===== config.mk =====
export PLATFORM = ihp-sg13g2
export DESIGN_NAME = fau_expand
export DESIGN_NICKNAME = d
export VERILOG_FILES = /design/src/rtl/fau_expand.sv
export SDC_FILE = /design/constraint.sdc
export NUM_CORES = 1
export LEC_CHECK = 0
export BUFFER_PORTS_ARGS = -buffer_cell sg13g2_buf_2
export CORE_MARGIN = 20
export CORE_UTILIZATION = 56
export DETAILED_ROUTE_END_ITERATION = 8
export PLACE_DENSITY_LB_ADDON = 0.25
export SLEW_MARGIN = 40
export SYNTH_ARGS = -nofsm -noshare
export SYNTH_HDL_FRONTEND = slang
export SYNTH_SLANG_ARGS = --single-unit

===== constraint.sdc =====
create_clock -name clk -period 1.8 [get_ports clk]
set_clock_uncertainty 0.05 [all_clocks]
set_input_delay 0.27 -clock clk [delete_from_list [all_inputs] [get_ports clk]]
set_output_delay 0.27 -clock clk [all_outputs]
set_load 0.03 [all_outputs]

===== src/rtl/fau_expand.sv =====
// rtl/fau_expand.sv - streaming unpacker from packed 8-bit codes to 32-bit accumulator values
//
// Accepts one LANES-wide packed word per input handshake and emits one expanded
// lane per output handshake, lane 0 first. The format is latched with the word.
//
// Ports:
//   clk, rst_n           clock, asynchronous active-low reset
//   in_valid/in_ready    packed word handshake
//   in_data              LANES packed codes, lane k = in_data[k*W +: W]
//   fp_src               format: 0x unsigned, 10 signed << 17, 11 signed << 19
//   out_valid/out_ready  expanded value handshake
//   out_data             expanded 32-bit value
//   out_last             marks the final lane of a word
module fau_expand #(
   parameter int W     = 8,
   parameter int LANES = 4
) (
   input  logic               clk,
   input  logic               rst_n,
   input  logic               in_valid,
   output logic               in_ready,
   input  logic [LANES*W-1:0] in_data,
   input  logic [1:0]         fp_src,
   output logic               out_valid,
   input  logic               out_ready,
   output logic [31:0]        out_data,
   output logic               out_last
);

   localparam int LW = $clog2(LANES);

   localparam logic [0:0] S_IDLE = 1'b0;
   localparam logic [0:0] S_EMIT = 1'b1;

   logic [0:0]         state_q, state_d;
   logic [LANES*W-1:0] buf_q, buf_d;
   logic [1:0]         fmt_q, fmt_d;
   logic [LW-1:0]      lane_q, lane_d;

   logic               emit;
   logic               is_last;
   logic               load;
   logic [W-1:0]       code;
   logic [31:0]        expanded;

   assign emit    = (state_q == S_EMIT);
   assign is_last = (lane_q == LW'(LANES - 1));

   // The last lane being consumed frees the buffer in the same cycle, which is
   // what lets back-to-back words stream without a bubble.
   assign in_ready = !emit || (is_last && out_ready);
   assign load     = in_valid && in_ready;

   always_comb begin
      code = '0;
      for (int k = 0; k < LANES; k++) begin
         if (lane_q == LW'(k)) begin
            code = buf_q[k*W +: W];
         end
      end
   end

   // Signed formats keep bit 7 as the sign and replicate it above the
   // magnitude bits, i.e. sign_extend(code) shifted left.
   always_comb begin
      case (fmt_q)
         2'b10:   expanded = {{8{code[7]}}, code[6:0], 17'b0};
         2'b11:   expanded = {{6{code[7]}}, code[6:0], 19'b0};
         default: expanded = {8'h00, code, 16'h0000};
      endcase
   end

   assign out_valid = emit;
   assign out_last  = emit && is_last;
   assign out_data  = emit ? expanded : 32'h0;

   always_comb begin
      state_d = state_q;
      buf_d   = buf_q;
      fmt_d   = fmt_q;
      lane_d  = lane_q;
      if (load) begin
         buf_d   = in_data;
         fmt_d   = fp_src;
         lane_d  = '0;
         state_d = S_EMIT;
      end else if (emit && out_ready) begin
         if (is_last) begin
            state_d = S_IDLE;
            lane_d  = '0;
         end else begin
            lane_d = lane_q + LW'(1);
         end
      end
   end

   always_ff @(posedge clk or negedge rst_n) begin
      if (!rst_n) begin
         state_q <= S_IDLE;
         buf_q   <= '0;
         fmt_q   <= 2'b00;
         lane_q  <= '0;
      end else begin
         state_q <= state_d;
         buf_q   <= buf_d;
         fmt_q   <= fmt_d;
         lane_q  <= lane_d;
      end
   end

endmodule

## Word level (Yosys, flattened, before mapping)

Index checks and enable logic that the tools add are counted.

| word-level totals | value |
|---|---|
| output and inout bits | 35 |
| register bits | 37 |

| cells by class | value |
|---|---|
| multiplexer cells | 12 |
| add/sub/neg operators | 1 |
| reduce and logical (&&, ||, !) cells | 10 |
| eq/ne operators | 5 |

Operators with widths:

| kind | count |
|---|---|
| 32-bit case mux with 2 select lines | 1 |
| 32-bit two-way mux | 1 |
| 8-bit two-way mux | 4 |
| 2-bit == test (second input constant) | 4 |
| 2-bit two-way mux | 3 |
| 1-bit logical AND | 4 |
| 2-bit nonzero test | 2 |
| 1-bit two-way mux | 3 |
| 2-bit by 1-bit adder with 2-bit output (second input constant) | 1 |
| 2-bit by 1-bit == test with 1-bit output (second input constant) | 1 |
| 2-bit zero test | 1 |
| 2-bit AND reduction | 1 |
| 1-bit zero test | 1 |
| 1-bit logical OR | 1 |

## Logic depth before layout (Yosys ltp)

Gate-level depths: netlist of run 1.

| logic depth | value |
|---|---|
| depth in word-level cells | 7 |
| depth in mapped cells | 7 |
| mapped depth without buffers | 4 |

## Least setup slack after synthesis of run 1

Ideal clock, no wire load.

| timing | value |
|---|---|
| path kind | register to output |
| start point | reg lane_q[0] |
| end point | out out_data[27] |
| data arrival time | 1.011 ns |
| path slack | 0.469 ns |
| stages on the path, launching flop included | 6 |
| path through | dfrbpq_1 > buf_16 > buf_4 > mux4_1 > and3_1 > buf_1 |

| between the ends | value |
|---|---|
| longest elaborated chain between the ends | 7 |
| elaborated cells on any way between the ends | 10 |
| classes of those cells | eq/ne: 3; mux: 6; reduce/logical: 1 |

RTL lines:

| item | line | text |
|---|---|---|
| start, declared | 38 | `logic [LW-1:0] lane_q, lane_d;` |
| start signal, assigned | 107 | `lane_q <= lane_d;` |
| 2-bit zero test | 57 | `if (lane_q == LW'(k)) begin` |
| 8-bit two-way mux (3 in a row) | 57 |  |
| 8-bit two-way mux * | 57 |  |
| 32-bit case mux with 2 select lines * | 66 | `case (fmt_q)` |
| 32-bit two-way mux * | 75 | `assign out_data = emit ? expanded : 32'h0;` |
| end, declared | 26 | `output logic [31:0] out_data,` |

Every way passes the cells marked *; elsewhere a longest branch is shown, timed or not.

## Final worst setup path of run 1

| timing | value |
|---|---|
| start point | reg lane_q[1] |
| end point | out out_data[22] |

Same word-level chain as after synthesis.

==> flow_metrics.tcl, run 1 <==
set metrics [dict create \
    tap-cell-count 0 \
    worstPathRequired_ns 1.48 \
    crit_arrival_ns 1.39 \
    synthSimpleGateAreaFrac 0.0736 \
    grt_overflow 0 \
    r2r_end "buf_q[23]$_DFFE_PN0P_" \
    period_minus_slack_ns 1.71 \
    grt_pass1_wl_mm 10.2 \
    drive_gt1_frac 0.284 \
    reg2reg_depth 5 \
    criticalPathCategory "reg -> out" \
    track_usage 0.0672 \
    clock_latency_ns 0.22 \
    period_share 0.949 \
    holdPathEnd "buf_q[31]$_DFFE_PN0P_" \
    synth_xor_area_frac 0 \
    cts_resized 0 \
    maxCapViolations 0 \
    drt_iter0_drc 65 \
    metal3WireLength_mm 3.21 \
    grt_pass1_vias 1534 \
    tns_ns 0 \
    drc_errors 0 \
    drv_fanout 0 \
    path_clk_slew_ns 0.04 \
    drt-metal2-wl_mm 3.46 \
    ys_types 22 \
    die_area_um2 14600 \
    yosysTopAreaCell "dfrbpq_1" \
    cts.sinks 37 \
    syn_inst 166 \
    rrSetupSlack_ns 0.44 \
    pin_count 73 \
    die_h_um 121 \
    cts_htree_levels 3 \
    cp_max_fo 7 \
    placementRows 20 \
    tightestPinTransition_ns 0.255 \
    dr_wl_metal4_um 150 \
    whs_path_depth 2 \
    antenna_found_initial 0 \
    viasPerCell 5.79 \
    reg2reg_from "lane_q[0]$_DFFE_PN0P_" \
    dr.pass1.iters 4 \
    synth_comb_area_leader "multiplexers" \
    powerDensity_nw_per_um2 909 \
    hp-class "in -> reg" \
    numCtsBuffers 9 \
    synth_ff_type "dfrbpq_1" \
    portBuffers 56 \
    startpoint_type "flop" \
    ys_ff_latch 37 \
    final-hold-violation-count 0 \
    synth_compound_gate_area_share 0.0482 \
    cp-end-kind "output pin" \
    min_from "in_data[31]" \
    synthToLayoutAreaGrowth_pct 12.7 \
    yosys_warnings 1 \
    num_vias 1367 \
    die_w_um 121 \
    initial_utilization 0.602 \
    synth_area_leaders "dfrbpq_1 50%, mux2_1 18%, mux4_1 7.3%, buf_16 6.2%, buf_1 4.4%" \
    cts_buffer_depth 2 \
    post_drt_wl_per_cell_um 28.9 \
    cts_root_buf "buf_4" \
    ys_seq_area_frac 0.497 \
    yosysTopAreaCellShare 0.497 \
    setup_viol 0 \
    slew_viol_final 0 \
    holdWs_ns 0.186 \
    outcome "finished clean" \
    layout.nets 273 \
    grt_start_max_net_pins 9 \
    rsz0062_at_grt "false" \
    routed_wl_mm 6.82 \
    diodes 0 \
    final_area_um2 4110 \
    max_freq_ghz 0.585 \
    synth.avg_cell_area_um2 22.0 \
    leakage_nw 150 \
    cts_tree "built" \
    gp_congestion 0.539 \
    synth_mux_area_frac 0.257 \
    ir_drop_v 0.00725 \
    core_um2 6060 \
    syn_area_um2 3650 \
    hpwl_mm 5.61 \
    crit_start "lane_q[1]$_DFFE_PN0P_" \
    slew_headroom 0.898 \
    post-cts-setup-buffers 0 \
    ctsHoldBuffers 0 \
    drtAntennaViolNets 0 \
    dpl_cell_area_um2 3960 \
]
area by class of cell:
| class | count | area, um2 |
|---|---|---|
| clock inverter | 3 | 16.3 |
| fill | 282 | 1950 |
| tie | 16 | 116 |
| clock buffer | 9 | 131 |
| inverter | 4 | 21.8 |
| timing repair buffer | 73 | 631 |
| multi-input combinational | 94 | 1380 |
| sequential | 37 | 1810 |
routing by layer:
metal	vias up	share of wire	global-route usage
Metal5	-	0	0
Metal4	0	0.022	0.00166
Metal3	29	0.47	0.105
Metal2	610	0.51	0.170
Metal1	728	-	-
kinds of logic after synthesis:
kind of cell / after synthesis
simple gates: 31
mux: 44
flops: 37
compound gates: 19
other cells: 1
buf+inv: 34
state kept, by name, summed over array words and instances (netlist names):
register	flops
lane_q	2
fmt_q	2
out_valid	1
buf_q	32
power breakdown:
group | switching (mW) | internal, mW
Sequential | 0.189 | 1.65
Clock | 0.181 | 0.188
Combinational | 0.802 | 0.724
placed cells by master, fill, tap and decap left out, types with 2 or more instances in the layout:
cell	instances
tielo	16
nor2_1	7
and3_1	2
mux4_1	7
o21ai_1	9
dfrbpq_1	37
nand2_1	9
nand2b_1	2
buf_4	9
buf_2	56
a21oi_1	8
nand3_1	2
buf_1	17
mux2_1	37
inv_1	7
and2_1	4
nor3_1	2
a22oi_1	2
worst max path at each step:
| stage | cells after the start | end | slack [ns] |
|---|---|---|---|
| finish | 6 | out_data[22] | 0.09 |
| global route | 6 | out_data[22] | 0.009 |
| CTS | 6 | out_data[22] | 0.09 |
| detailed placement | 6 | out_data[22] | 0.35 |
| global placement | 6 | out_data[21] | 0.41 |
| floorplan | 5 | out_data[27] | 0.47 |
metrics by stage:
step / std cells / utilization / setup slack, ns / power, mW
floorplan: 181 / - / 0.469 / 3.03
global placement: 224 / 0.654 / 0.411 / 3.34
detailed placement: 224 / 0.654 / 0.348 / 3.38
CTS: 236 / 0.678 / 0.0946 / 3.75
global route: 236 / 0.678 / 0.00906 / 3.92
finish: 236 / 0.678 / 0.0918 / 3.74
cell usage after synthesis, types with 2 or more instances:
master,count
nand2_1,9
and3_1,2
and2_1,4
nor3_1,2
o21ai_1,9
buf_16,5
nor2_1,7
nand2b_1,2
mux2_1,37
a22oi_1,2
a21oi_1,8
inv_1,4
buf_1,22
dfrbpq_1,37
nand3_1,2
buf_4,2
mux4_1,7
worst max-delay path, stage by stage (launching register included):
cell      delay, ns
dfrbpq_1       0.28
buf_1          0.20
mux4_1         0.22
nor2_1         0.05
or4_1          0.20
a21oi_1        0.08
buf_2          0.14
No activity file was read; power rests on OpenSTA's default activity.
==> run 2, diff against run 1 <==
--- a/config.mk
+++ b/config.mk
@@ -5,6 +5,7 @@
 export SDC_FILE = /design/constraint.sdc
 export NUM_CORES = 1
 export LEC_CHECK = 0
+export ABC_AREA = 1
 export BUFFER_PORTS_ARGS = -buffer_cell sg13g2_buf_2
 export CORE_MARGIN = 20
 export CORE_UTILIZATION = 56
==> run 2 against run 1 <==
- critical path depth is 3 higher
- clock-buffer cell count stayed put
- final cell count is 30% higher
- largest cell class unchanged
- largest power group unchanged
==> flow_metrics.tcl, run 2 <==
set metrics [dict create \
    crit_arrival_ns 1.37 \
    synth_ff_type "dfrbpq_1" \
    yosysTopAreaCell "dfrbpq_1" \
    numCtsBuffers 9 \
    leakage_nw 125 \
    drtAntennaViolNets 0 \
    largest-register "buf_q" \
    cts_root_buf "buf_4" \
    hp-class "in -> reg" \
    powerDensity_nw_per_um2 888 \
    gr-usage-metal3 0.115 \
    criticalPathCategory "reg -> out" \
    yosys_warnings 1 \
    gp_congestion 0.526 \
    tightestPinTransition_ns 0.267 \
    instances_no_fill 306 \
    worst_path_max_delay_cell "dfrbpq_1" \
    initial_utilization 0.601 \
    synth_most_common_cell "nand2_1" \
    hpwl_mm 5.82 \
    slew_viol_final 0 \
    synth_common_cells "41 x nand2_1, 37 x dfrbpq_1, 34 x nor2_1" \
    multi_input_area_um2 1540 \
    max_freq_ghz 0.592 \
    metal4_usage 0 \
    post-cts-setup-buffers 0 \
    grt_start_max_net_pins 9 \
    viasPerCell 5.37 \
    grt_overflow 0 \
    grt_pass1_wl_mm 10.8 \
    tap-cell-count 0 \
    p_total_mw 3.85 \
    clock_latency_ns 0.22 \
    track_usage 0.0696 \
    final_cell_mix "58 x buf_2, 40 x nand2_1, 36 x dfrbpq_1" \
    drv_fanout 0 \
    ys_seq_area_frac 0.498 \
    critical_path.top_delay_family "simple AND/OR/NAND/NOR gates" \
    final-hold-violation-count 0 \
    yosysTopAreaCellShare 0.498 \
    drt_iter0_drc 92 \
    period_share 0.938 \
    ys_types 15 \
    post_drt_wl_per_cell_um 23.2 \
    cp-end-kind "output pin" \
    grt_pass1_vias 1678 \
    cp_common_cell "nor2_1" \
    holdWs_ns 0.176 \
    syn_inst 234 \
    cts_buffer_depth 2 \
    pin_count 73 \
    largestRegisters "buf_q (32), fmt_q (2), lane_q (2)" \
    num_vias 1643 \
    diodes 0 \
    maxCapViolations 0 \
    drc_errors 0 \
    path_cells "inv_1 > nor2_2 > nand2_1 > o21ai_1 > nor2_1 > nor2_1 > nor2_1 > nor2_1 > buf_2" \
    die_h_um 121 \
    setup_viol 0 \
    portBuffers 56 \
    dr.pass1.iters 4 \
    startpoint_type "flop" \
    fillers 325 \
    ir_drop_v 0.00667 \
    synth.avg_cell_area_um2 15.6 \
    syn_area_um2 3640 \
    layout.nets 343 \
    cp_max_fo 8 \
    die_area_um2 14600 \
    ys_ff_latch 37 \
    final_common_cell "buf_2" \
    cp_num_buf_inv 2 \
    gr-usage-metal2 0.170 \
    cts_tree "built" \
    worst_path_largest_cell_delay_ns 0.28 \
    drive_gt1_frac 0.248 \
    core_um2 6060 \
    regArea_um2 1810 \
    synth_area_leaders "dfrbpq_1 50%, mux2_1 14%, nand2_1 8.2%, nor2_1 6.8%, buf_1 5.0%" \
    synthToLayoutAreaGrowth_pct 19.0 \
    die_w_um 121 \
    routed_wl_mm 7.10 \
    largest_reg_flops 32 \
    busiest_layer "Metal2" \
    worstPathRequired_ns 1.48 \
    place_inst 294 \
    outcome "finished clean" \
    cts_htree_levels 3 \
    period_minus_slack_ns 1.69 \
    path_clk_slew_ns 0.04 \
    slew_headroom 0.893 \
    antenna_found_initial 0 \
    cts.sinks 37 \
    placementRows 20 \
]
==> run 2: path summary, 6_finish.rpt <==
| path | start | end | slack (ns) | depth (start not counted) |
|---|---|---|---|---|
| max | lane_q[1]$_DFFE_PN0P_ | out_data[24] | 0.11 | 9 |
| min | in_data[22] | buf_q[22]$_DFFE_PN0P_ | 0.18 | 3 |
| max reg2reg | lane_q[1]$_DFFE_PN0P_ | buf_q[26]$_DFFE_PN0P_ | 0.32 | 6 |
| min reg2reg | buf_q[14]$_DFFE_PN0P_ | buf_q[14]$_DFFE_PN0P_ | 0.24 | 2 |
| max in group asynchronous | rst_n | fmt_q[0]$_DFFE_PN0P_ | 1.06 | 3 |
| min in group asynchronous | rst_n | buf_q[10]$_DFFE_PN0P_ | 0.24 | 1 |
==> run 2: power breakdown <==
group          switching [mW]  total (mW)  internal (mW)
combinational            1.02        1.67          0.652
clock                   0.180       0.368          0.188
sequential              0.161        1.81           1.65
total                    1.36        3.85           2.49
==> run 2: layer usage <==
layer / routed length [um] / vias to the layer above
Metal1: - / 897
Metal2: 3550 / 710
Metal3: 3400 / 36
Metal4: 148 / 0
Metal5: 0 / -
==> run 2: through the flow <==
| step | setup WS [ns] | utilization | TNS [ns] | cell area (um2) |
|---|---|---|---|---|
| after global placement | 0.328 | 0.686 | 0 | 4160 |
| after global routing | -0.0143 | 0.715 | -0.0207 | 4330 |
| after CTS | 0.0441 | 0.712 | 0 | 4310 |
| after detailed placement | 0.243 | 0.686 | 0 | 4160 |
| after floorplan | 0.157 | - | 0 | 3750 |
| final | 0.112 | 0.715 | 0 | 4330 |
==> run 2: kinds of logic (layout without fill, tap and decap cells) <==
family / count (synthesis) / after routing / share of synthesized area
DFF: 37 / 37 / 0.498
other: 1 / 16 / 0.00199
buffers and inverters: 43 / 100 / 0.0842
and+or+nand+nor: 101 / 101 / 0.215
muxes: 28 / 28 / 0.140
AOI/OAI and AO/OA: 24 / 24 / 0.0613
==> run 2: layout make-up <==
| class | instances | area share |
|---|---|---|
| Clock inverter | 3 | 0.00377 |
| Tie cell | 16 | 0.0268 |
| Sequential cell | 37 | 0.419 |
| Timing Repair Buffer | 73 | 0.147 |
| Clock buffer | 9 | 0.0302 |
| Inverter | 15 | 0.0193 |
| Multi-Input combinational cell | 153 | 0.355 |
==> run 2: timing repair <==
item                                    CTS  global route
resized for setup                         1             7
hold buffers                              0             0
endpoints found under the setup margin    6            15
==> run 2: worst min-delay path, stage by stage <==
cell and delay [ns]:
buf_2 0.05, nor2_1 0.03, a21oi_1 0.03
